## config.mk

```make
export PLATFORM = ihp-sg13g2
export DESIGN_NAME = ext_ram_arbiter_flat
export DESIGN_NICKNAME = d
export VERILOG_FILES = /design/src/rtl/ldpc_mem_pkg.sv /design/src/rtl/ext_ram_arbiter_if.sv /design/src/rtl/ext_ram_arbiter_rr_arb2.sv /design/src/rtl/ext_ram_arbiter.sv /design/src/flat_wrapper.sv
export SDC_FILE = /design/constraint.sdc
export NUM_CORES = 1
export LEC_CHECK = 0
export ABC_AREA = 1
export BUFFER_PORTS_ARGS = -buffer_cell sg13g2_buf_2
export CAP_MARGIN = 40
export CORE_ASPECT_RATIO = 0.8
export CORE_UTILIZATION = 25
export CTS_CLUSTER_SIZE = 8
export DETAILED_ROUTE_END_ITERATION = 10
export PLACE_DENSITY = 0.73
export SKIP_CTS_REPAIR_TIMING = 1
export SLEW_MARGIN = 40
export SYNTH_ARGS = -nofsm -noshare
export SYNTH_HDL_FRONTEND = slang
export SYNTH_SLANG_ARGS = --single-unit
```

## constraint.sdc

```tcl
create_clock -name clk -period 0.84 [get_ports clk]
set_input_delay 0 -clock clk [delete_from_list [all_inputs] [get_ports clk]]
set_output_delay 0 -clock clk [all_outputs]
set_load 0.02 [all_outputs]
```

## src/rtl/ldpc_mem_pkg.sv

```systemverilog
// Shared decoder-memory definitions: default RAM geometry, the arbiter
// ownership states and the pending-read record.
package ldpc_mem_pkg;

    // Three 5-bit LLR lanes per word, 256 words.
    localparam int unsigned DATA_WIDTH_DEF = 15;
    localparam int unsigned ADDR_WIDTH_DEF = 8;

    // IDLE arbitrates round-robin; OWNx means port x holds a locked burst.
    typedef enum logic [1:0] {
        IDLE = 2'd0,
        OWN0 = 2'd1,
        OWN1 = 2'd2
    } arb_state_e;

    // A granted read whose data arrives from the RAM on the next cycle.
    typedef struct packed {
        logic valid;
        logic port;
    } pend_rd_t;

endpackage

```

## src/rtl/ext_ram_arbiter_if.sv

```systemverilog
// Bus between the two requesters, the arbiter and the external RAM.
//   requester 0/1 : req, we, addr, wdata, lock  -> arbiter
//                   gnt, rvalid, rdata          <- arbiter
//   RAM           : ram_address, ram_data_in, ram_we, ram_cs <- arbiter
//                   ram_data_out (sync read, 1 cycle after cs) -> arbiter
// Modport slave is the arbiter's view, master the environment's view.
interface ext_ram_arbiter_if
    import ldpc_mem_pkg::*;
#(
    parameter int unsigned DATA_WIDTH = DATA_WIDTH_DEF,
    parameter int unsigned ADDR_WIDTH = ADDR_WIDTH_DEF
);
    logic                  req0, req1;
    logic                  we0, we1;
    logic [ADDR_WIDTH-1:0] addr0, addr1;
    logic [DATA_WIDTH-1:0] wdata0, wdata1;
    logic                  lock0, lock1;
    logic                  gnt0, gnt1;
    logic                  rvalid0, rvalid1;
    logic [DATA_WIDTH-1:0] rdata0, rdata1;
    logic [ADDR_WIDTH-1:0] ram_address;
    logic [DATA_WIDTH-1:0] ram_data_in;
    logic                  ram_we;
    logic                  ram_cs;
    logic [DATA_WIDTH-1:0] ram_data_out;

    modport slave (
        input  req0, req1, we0, we1, addr0, addr1, wdata0, wdata1, lock0, lock1,
        input  ram_data_out,
        output gnt0, gnt1, rvalid0, rvalid1, rdata0, rdata1,
        output ram_address, ram_data_in, ram_we, ram_cs
    );

    modport master (
        output req0, req1, we0, we1, addr0, addr1, wdata0, wdata1, lock0, lock1,
        output ram_data_out,
        input  gnt0, gnt1, rvalid0, rvalid1, rdata0, rdata1,
        input  ram_address, ram_data_in, ram_we, ram_cs
    );
endinterface

```

## src/rtl/ext_ram_arbiter_rr_arb2.sv

```systemverilog
// Two-way round-robin pick.
//   req0/req1  : requests
//   last_grant : port granted most recently
//   pick0/pick1: one-hot (or zero) choice; on conflict the port that was
//                not granted last wins.
module rr_arb2 (
    input  logic req0,
    input  logic req1,
    input  logic last_grant,
    output logic pick0,
    output logic pick1
);
    always_comb begin
        pick0 = 1'b0;
        pick1 = 1'b0;
        if (req0 && req1) begin
            pick0 = last_grant;
            pick1 = ~last_grant;
        end else begin
            pick0 = req0;
            pick1 = req1;
        end
    end
endmodule

```

## src/rtl/ext_ram_arbiter.sv

```systemverilog
// Arbiter sharing one synchronous external RAM between the variable-node
// (port 0) and check-node (port 1) requesters.
//   clk, rst : rising-edge clock, asynchronous active-high reset
//   bus      : requester handshakes, read returns and RAM drive (slave view)
// Grants are combinational and steer the RAM in the same cycle; read data
// returns on rvalid one cycle after the grant. A grant with lock held keeps
// ownership until that port drops req or lock.
module ext_ram_arbiter
    import ldpc_mem_pkg::*;
#(
    parameter int unsigned DATA_WIDTH = DATA_WIDTH_DEF,
    parameter int unsigned ADDR_WIDTH = ADDR_WIDTH_DEF
) (
    input  logic clk,
    input  logic rst,
    ext_ram_arbiter_if.slave bus
);
    arb_state_e state_q, state_d;
    logic       last_grant_q, last_grant_d;
    pend_rd_t   pend_q, pend_d;

    logic                  pick0, pick1;
    logic                  gnt0, gnt1;
    logic                  ram_cs, ram_we;
    logic [ADDR_WIDTH-1:0] ram_address;
    logic [DATA_WIDTH-1:0] ram_data_in;
    logic                  rvalid0, rvalid1;

    rr_arb2 u_rr_arb2 (
        .req0       (bus.req0),
        .req1       (bus.req1),
        .last_grant (last_grant_q),
        .pick0      (pick0),
        .pick1      (pick1)
    );

    // The exiting cycle of a burst is still arbitrated as OWNx, so the other
    // port only gets in on the following cycle.
    always_comb begin
        gnt0 = 1'b0;
        gnt1 = 1'b0;
        case (state_q)
            IDLE: begin
                gnt0 = pick0;
                gnt1 = pick1;
            end
            OWN0:    gnt0 = bus.req0;
            OWN1:    gnt1 = bus.req1;
            default: ;
        endcase
        // Grants are combinational, so they need explicit masking in reset.
        if (rst) begin
            gnt0 = 1'b0;
            gnt1 = 1'b0;
        end
    end

    always_comb begin
        state_d      = state_q;
        last_grant_d = last_grant_q;
        case (state_q)
            IDLE: begin
                if (gnt0 && bus.lock0)      state_d = OWN0;
                else if (gnt1 && bus.lock1) state_d = OWN1;
            end
            OWN0:    if (!bus.req0 || !bus.lock0) state_d = IDLE;
            OWN1:    if (!bus.req1 || !bus.lock1) state_d = IDLE;
            default: state_d = IDLE;
        endcase
        if (gnt0)      last_grant_d = 1'b0;
        else if (gnt1) last_grant_d = 1'b1;
        pend_d.valid = (gnt0 && !bus.we0) || (gnt1 && !bus.we1);
        pend_d.port  = gnt1;
    end

    always_comb begin
        ram_cs      = gnt0 | gnt1;
        ram_we      = 1'b0;
        ram_address = '0;
        ram_data_in = '0;
        if (gnt0) begin
            ram_we      = bus.we0;
            ram_address = bus.addr0;
            ram_data_in = bus.wdata0;
        end else if (gnt1) begin
            ram_we      = bus.we1;
            ram_address = bus.addr1;
            ram_data_in = bus.wdata1;
        end
    end

    always_ff @(posedge clk or posedge rst) begin
        if (rst) begin
            state_q      <= IDLE;
            last_grant_q <= 1'b1;
            pend_q       <= '0;
        end else begin
            state_q      <= state_d;
            last_grant_q <= last_grant_d;
            pend_q       <= pend_d;
        end
    end

    assign rvalid0 = pend_q.valid && !pend_q.port;
    assign rvalid1 = pend_q.valid &&  pend_q.port;

    assign bus.gnt0        = gnt0;
    assign bus.gnt1        = gnt1;
    assign bus.ram_cs      = ram_cs;
    assign bus.ram_we      = ram_we;
    assign bus.ram_address = ram_address;
    assign bus.ram_data_in = ram_data_in;
    assign bus.rvalid0     = rvalid0;
    assign bus.rvalid1     = rvalid1;
    assign bus.rdata0      = rvalid0 ? bus.ram_data_out : '0;
    assign bus.rdata1      = rvalid1 ? bus.ram_data_out : '0;
endmodule

```

## src/flat_wrapper.sv

```systemverilog
// flat-port wrapper written by rule: the top's interface ports become plain ports
module ext_ram_arbiter_flat import ldpc_mem_pkg::*;
#(
    parameter int unsigned DATA_WIDTH = DATA_WIDTH_DEF,
    parameter int unsigned ADDR_WIDTH = ADDR_WIDTH_DEF
)
  (clk, rst, bus_req0, bus_req1, bus_we0, bus_we1, bus_addr0, bus_addr1, bus_wdata0, bus_wdata1, bus_lock0, bus_lock1, bus_ram_data_out, bus_gnt0, bus_gnt1, bus_rvalid0, bus_rvalid1, bus_rdata0, bus_rdata1, bus_ram_address, bus_ram_data_in, bus_ram_we, bus_ram_cs);
  ext_ram_arbiter_if #(.DATA_WIDTH(DATA_WIDTH), .ADDR_WIDTH(ADDR_WIDTH)) bus_i ();
  input  logic clk;
  input  logic rst;
  input wire logic [$bits(bus_i.req0)-1:0] bus_req0;
  input wire logic [$bits(bus_i.req1)-1:0] bus_req1;
  input wire logic [$bits(bus_i.we0)-1:0] bus_we0;
  input wire logic [$bits(bus_i.we1)-1:0] bus_we1;
  input wire logic [$bits(bus_i.addr0)-1:0] bus_addr0;
  input wire logic [$bits(bus_i.addr1)-1:0] bus_addr1;
  input wire logic [$bits(bus_i.wdata0)-1:0] bus_wdata0;
  input wire logic [$bits(bus_i.wdata1)-1:0] bus_wdata1;
  input wire logic [$bits(bus_i.lock0)-1:0] bus_lock0;
  input wire logic [$bits(bus_i.lock1)-1:0] bus_lock1;
  input wire logic [$bits(bus_i.ram_data_out)-1:0] bus_ram_data_out;
  output wire logic [$bits(bus_i.gnt0)-1:0] bus_gnt0;
  output wire logic [$bits(bus_i.gnt1)-1:0] bus_gnt1;
  output wire logic [$bits(bus_i.rvalid0)-1:0] bus_rvalid0;
  output wire logic [$bits(bus_i.rvalid1)-1:0] bus_rvalid1;
  output wire logic [$bits(bus_i.rdata0)-1:0] bus_rdata0;
  output wire logic [$bits(bus_i.rdata1)-1:0] bus_rdata1;
  output wire logic [$bits(bus_i.ram_address)-1:0] bus_ram_address;
  output wire logic [$bits(bus_i.ram_data_in)-1:0] bus_ram_data_in;
  output wire logic [$bits(bus_i.ram_we)-1:0] bus_ram_we;
  output wire logic [$bits(bus_i.ram_cs)-1:0] bus_ram_cs;
  assign bus_i.req0 = bus_req0;
  assign bus_i.req1 = bus_req1;
  assign bus_i.we0 = bus_we0;
  assign bus_i.we1 = bus_we1;
  assign bus_i.addr0 = bus_addr0;
  assign bus_i.addr1 = bus_addr1;
  assign bus_i.wdata0 = bus_wdata0;
  assign bus_i.wdata1 = bus_wdata1;
  assign bus_i.lock0 = bus_lock0;
  assign bus_i.lock1 = bus_lock1;
  assign bus_i.ram_data_out = bus_ram_data_out;
  assign bus_gnt0 = bus_i.gnt0;
  assign bus_gnt1 = bus_i.gnt1;
  assign bus_rvalid0 = bus_i.rvalid0;
  assign bus_rvalid1 = bus_i.rvalid1;
  assign bus_rdata0 = bus_i.rdata0;
  assign bus_rdata1 = bus_i.rdata1;
  assign bus_ram_address = bus_i.ram_address;
  assign bus_ram_data_in = bus_i.ram_data_in;
  assign bus_ram_we = bus_i.ram_we;
  assign bus_ram_cs = bus_i.ram_cs;
  ext_ram_arbiter #(.DATA_WIDTH(DATA_WIDTH), .ADDR_WIDTH(ADDR_WIDTH)) u_core (.clk(clk), .rst(rst), .bus(bus_i));
endmodule
```

# Yosys cells after proc, flatten, opt, wreduce, memory -nomap -nowiden
# Index checks and enable logic that the tools add are counted.
# word_totals
inputBits	69
mem_count	0
register_bits	5
rom_bits	0
mem_bits_rw	0
latch_bits	0
# op_classes
reduce_logical	20
n_mux	21
n_eq_ne	5
div	0
shift	0
multipliers	0
n_lt_le_gt_ge	0
bitwise	2
add_sub_neg	0
# ops
operator	n
15-bit 2-to-1 mux	4
8-bit 2-to-1 mux	2
1-bit 2-to-1 mux	8
2-bit 2-to-1 mux	4
1-bit logical AND	7
1-bit zero test	7
2-bit case mux with 3 select lines	1
2-bit by 1-bit != test with 1-bit output (second input constant)	2
1-bit case mux with 2 select lines	2
1-bit logical OR	3
3-bit by 1-bit != test with 1-bit output (second input constant)	1
3-bit AND reduction	1
2-bit by 1-bit equality test with 1-bit output (second input constant)	1
2-bit equality test (second input constant)	1
2-bit zero test	1
2-bit nonzero test	1
1-bit inverter	1
1-bit bitwise OR	1

# Longest topological paths before layout
# logic_depth
depth_word	8
mapped_depth	7
ltp_nobuf	6

# Modules after synthesis
# From an unflattened synthesis, not the netlist that was laid out.
# unflattened
hier_cells	167
area_unflattened_um2	1580.3
# modules_own_cells
module	n_inst	cells_per_inst	area_each_um2
ext_ram_arbiter	1	162	1525.9
rr_arb2	1	5	54.4

# Worst setup path before layout
# No wires, ideal clock.
# synth_path
path_kind	flip-flop to flip-flop
from	register u_core.state_q[0]
to	register u_core.pend_q[0] (netlist name)
setup_time_ns	0.140
n_path_buf	1
arrival_ns	0.660
path_slack_ns	0.040
t_required_ns	0.700
path_stages_with_launch	5
cell_sequence	dfrbpq_1 > nor3_2 > nand2_2 > buf_8 > inv_1
# synth_via
elab_chain_len	3
# synth_lines
element	line	source
start, declared	ext_ram_arbiter.sv:18	arb_state_e state_q, state_d;
start signal, assigned	ext_ram_arbiter.sv:98	state_q <= state_d;
2-bit equality test or 2-bit zero test (tied branches)	ext_ram_arbiter.sv:42	case (state_q)
1-bit case mux with 2 select lines (*)	ext_ram_arbiter.sv:42	
1-bit 2-to-1 mux (*)	ext_ram_arbiter.sv:52	if (rst) begin
via bus_gnt1	flat_wrapper.sv:23	output wire logic [$bits(bus_i.gnt1)-1:0] bus_gnt1;
end signal, assigned	ext_ram_arbiter.sv:100	pend_q <= pend_d;
end, declared	ext_ram_arbiter.sv:20	pend_rd_t pend_q, pend_d;
# The timed path passes the listed nets; every way through them passes the cells marked *.
# A chain may end at the register's enable or synchronous reset.

# Worst setup path in the final report
# layout_path
from	register u_core.state_q[0]
to	output bus_ram_data_in[11]
# layout_via
elab_chain_len	5
# layout_lines
element	line	source
2-bit equality test or 2-bit zero test (tied branches)	ext_ram_arbiter.sv:42	
1-bit case mux with 2 select lines	ext_ram_arbiter.sv:42	
1-bit 2-to-1 mux	ext_ram_arbiter.sv:52	
15-bit 2-to-1 mux	ext_ram_arbiter.sv:85	end else if (gnt1) begin
15-bit 2-to-1 mux (*)	ext_ram_arbiter.sv:81	if (gnt0) begin
end, declared	flat_wrapper.sv:29	output wire logic [$bits(bus_i.ram_data_in)-1:0] bus_ram_data_in;
# Every way passes the cells marked *; elsewhere a longest branch is shown, timed or not.

==> results.toml <==
[timing]
max_freq_ghz = 1.059
rsz_0062_raised_after_global_routing = "true"
drv_slew = 0
actual_slew_at_the_worst_max_slew_pin_ps = 162.5
period_share_pct = 112.4
fanout_violations = 0
final.setup.tns_ps = -1445
finalSetupViolations = 25
timing_hold_violations_final = 0
minimum_setup_slack_in_the_final_design_ps = -103.9
clock-skew-final_ps = 3.948
worst_slew_margin_rel_pct = 93.52
min_period_ps = 943.9

[routing]
drc_errors = 0
dr_wl_metal4_um = 24
routed_wirelength_um = 6367
post_route_antenna_net_violation_count = 0
avgViaCountPerCell = 4.175
drt-wirelength-per-cell_um = 20.61
vias = 1290
number_of_drc_markers_after_the_initial_detailed_route_iteration = 59
drt-metal2-wl_um = 3084
route.metal3.wl_um = 3258
drt_pass1_iterations = 4

[yosys]
ys_flop_type = "sg13g2_dfrbpq_1"
synth_cell_type_count = 19
postSynthAreaPerCell_um2 = 9.027
synthTopCellsByArea = "sg13g2_inv_1, sg13g2_dfrbpq_1, sg13g2_nor2_1"
ys_warn_count = 1
ys_seq_elements = 5
yosysTopAreaCellShare_pct = 17.87
ys_top_cells_by_count = "sg13g2_inv_1, sg13g2_nor2_1, sg13g2_nand2_1, sg13g2_o21ai_1, sg13g2_dfrbpq_1"
synth.most_common_cell = "sg13g2_inv_1"
syn_area_um2 = 1462
synth-seq-area-share_pct = 16.75
syn_nets = 231
synth_largest_area_cell = "sg13g2_inv_1"
netlist_instances = 162

[worst_setup_path]
critical_path.reg2reg.startpoint = "u_core.state_q[0]"
end_kind = "primary output"
reg2reg_setup_slack_ps = 0
timing.critical_path.arrival_ps = 940
r2r_end = "u_core.state_q[1]"
cp_cell_sequence = "nor3_2, nand2_2, buf_2, buf_2, o21ai_1, buf_2"
nature_of_the_critical_path_startpoint = "register"
crit_top_cell = "sg13g2_buf_2"
worst-endpoint-required_ps = 840
cell_family_with_the_largest_share_of_critical_path_delay = "buffers and inverters"
critPathKind = "register to primary output"
worstPathMaxFanout = 7
r2r.worst_path.cells = 7
slowest_delay_ps = 190
count_of_buffering_cells_on_the_critical_path_with_inverters_included = 3
critical-path-slowest-cell = "sg13g2_dfrbpq_2"

[global_route]
overflow = 0
grt_pass1_wl_um = 8985
antenna_found_initial = 0
pin_count_of_the_biggest_net_entering_global_routing = 9
first_global_vias = 1361
track_usage_pct = 6.455

[cells_and_area]
layout-drive-gt1-share_pct = 50.81
multiInputGateArea_um2 = 841.9
seq_area_um2 = 250.4
antenna_cells_inserted = 0
final.fill_count = 349
finalInstanceArea_um2 = 2861
area_growth_syn_to_layout_pct = 95.66
design.final.nets = 379
non_filler_instances = 309

[floorplan]
well_tap_count = 0
core_area_um2 = 5460
placementRows = 17
floorplan.die_area_um2 = 12460
die_w_um = 120.5
die_h_um = 103.4
starting_density_of_the_core_pct = 26.79
ioPinCount = 128

[clock_tree]
cts_h_tree_depth = 1
tritoncts.num_buffers = 3
tritoncts = "done"
clock_latency_ps = 160
root_buffer = "sg13g2_buf_4"
worst_setup_hold_path_clk_slew_ps = 30
clockBufferDepth = 2
numClockSinks = 5

[placed_design]
placedCellCount = 299
gp_congestion = 0.5890
dp.final_hpwl_um = 5607
placement.cell_area_um2 = 2671
io_buffers = 127

[hold_path]
holdCritPathClass = "input pin to register"
hold_path_depth = 2
worst_hold_startpoint = "bus_we1"
whs_endpoint = "u_core.pend_q[1]"

[power_and_ir_drop]
power_leakage_nw = 180.6
areal_power_density_over_the_cells_nw_per_um2 = 389.7
power.ir.vdd_worst_v = 0.003469

[run]
maxCapViolCount = 0

[outcome]
run_status = "complete, but fails checks"
failed_checks = "setup timing"
how the worst max path moves through the flow:
stage	from	endpoint	slack (ps)	cells after the start
2_1_floorplan	u_core.state_q[0]	u_core.pend_q[0]	40	4
3_3_place_gp	u_core.state_q[1]	u_core.pend_q[1]	60	6
3_5_place_dp	u_core.state_q[0]	bus_ram_data_in[4]	5	5
4_1_cts	u_core.state_q[0]	bus_ram_data_in[4]	-170	5
5_1_grt	u_core.state_q[0]	bus_ram_data_in[11]	-180	6
6_report	u_core.state_q[0]	bus_ram_data_in[11]	-100	6
per-layer routing:
| layer | track usage, % | part of all wire (%) | up-vias |
|---|---|---|---|
| Metal1 | - | - | 765 |
| Metal2 | 14.01 | 48 | 515 |
| Metal3 | 11.95 | 51 | 10 |
| Metal4 | 0 | 0.38 | 0 |
| Metal5 | 0 | 0 | - |
power by group:
group | total [mW] | internal [mW] | switching (mW)
Combinational | 0.554 | 0.267 | 0.287
Clock | 0.200 | 0.134 | 0.0659
Sequential | 0.362 | 0.352 | 0.00975
Total | 1.11 | 0.752 | 0.362
kinds of logic after synthesis:
family                 after synthesis  share of synthesized area (%)
buffers and inverters               56                          26.67
and+or+nand+nor                     75                          40.20
AOI/OAI and AO/OA                   26                          16.38
DFF                                  5                          16.75
registers in the layout (all words and copies together) (netlist names):
name	flops
u_core.pend_q	2
u_core.state_q	2
u_core.last_grant_q	1
final cells by class:
type | count | share of cell area, %
Clock buffer | 3 | 1.522
Clock inverter | 1 | 0.1902
Timing Repair Buffer | 149 | 50.16
Inverter | 50 | 9.956
Multi-Input combinational cell | 101 | 29.42
Sequential cell | 5 | 8.751
stage by stage:
step / setup WS, ps / power (mW) / utilization, % / hold slack (ps)
5_1_grt: -179.7 / 1.180 / 52.41 / 19.48
2_1_floorplan: 40.17 / 0.6164 / - / 81.27
4_1_cts: -166.4 / 1.075 / 49.82 / 15.54
6_report: -103.9 / 1.115 / 52.41 / 10.76
3_5_place_dp: 4.782 / 0.8719 / 48.92 / 172.8
3_3_place_gp: 55.55 / 0.8672 / 48.92 / 170.9
worst register-to-register path: stages, from the launching register on:
cell,delay (ps)
sg13g2_dfrbpq_2,190
sg13g2_nor3_2,90
sg13g2_nand2_2,120
sg13g2_buf_2,110
sg13g2_buf_1,60
sg13g2_nor2b_1,60
sg13g2_nand2_1,50
sg13g2_nand2_1,30
placed cells by master, fill, tap and decap left out, drive strengths merged:
| cell type | instances |
|---|---|
| a21o | 1 |
| buf | 152 |
| dfrbpq | 5 |
| inv | 51 |
| nand2 | 31 |
| nand2b | 2 |
| nand3 | 1 |
| nand3b | 1 |
| nand4 | 1 |
| nor2 | 33 |
| nor2b | 2 |
| nor3 | 4 |
| o21ai | 25 |
No activity file was read; power rests on OpenSTA's default activity.
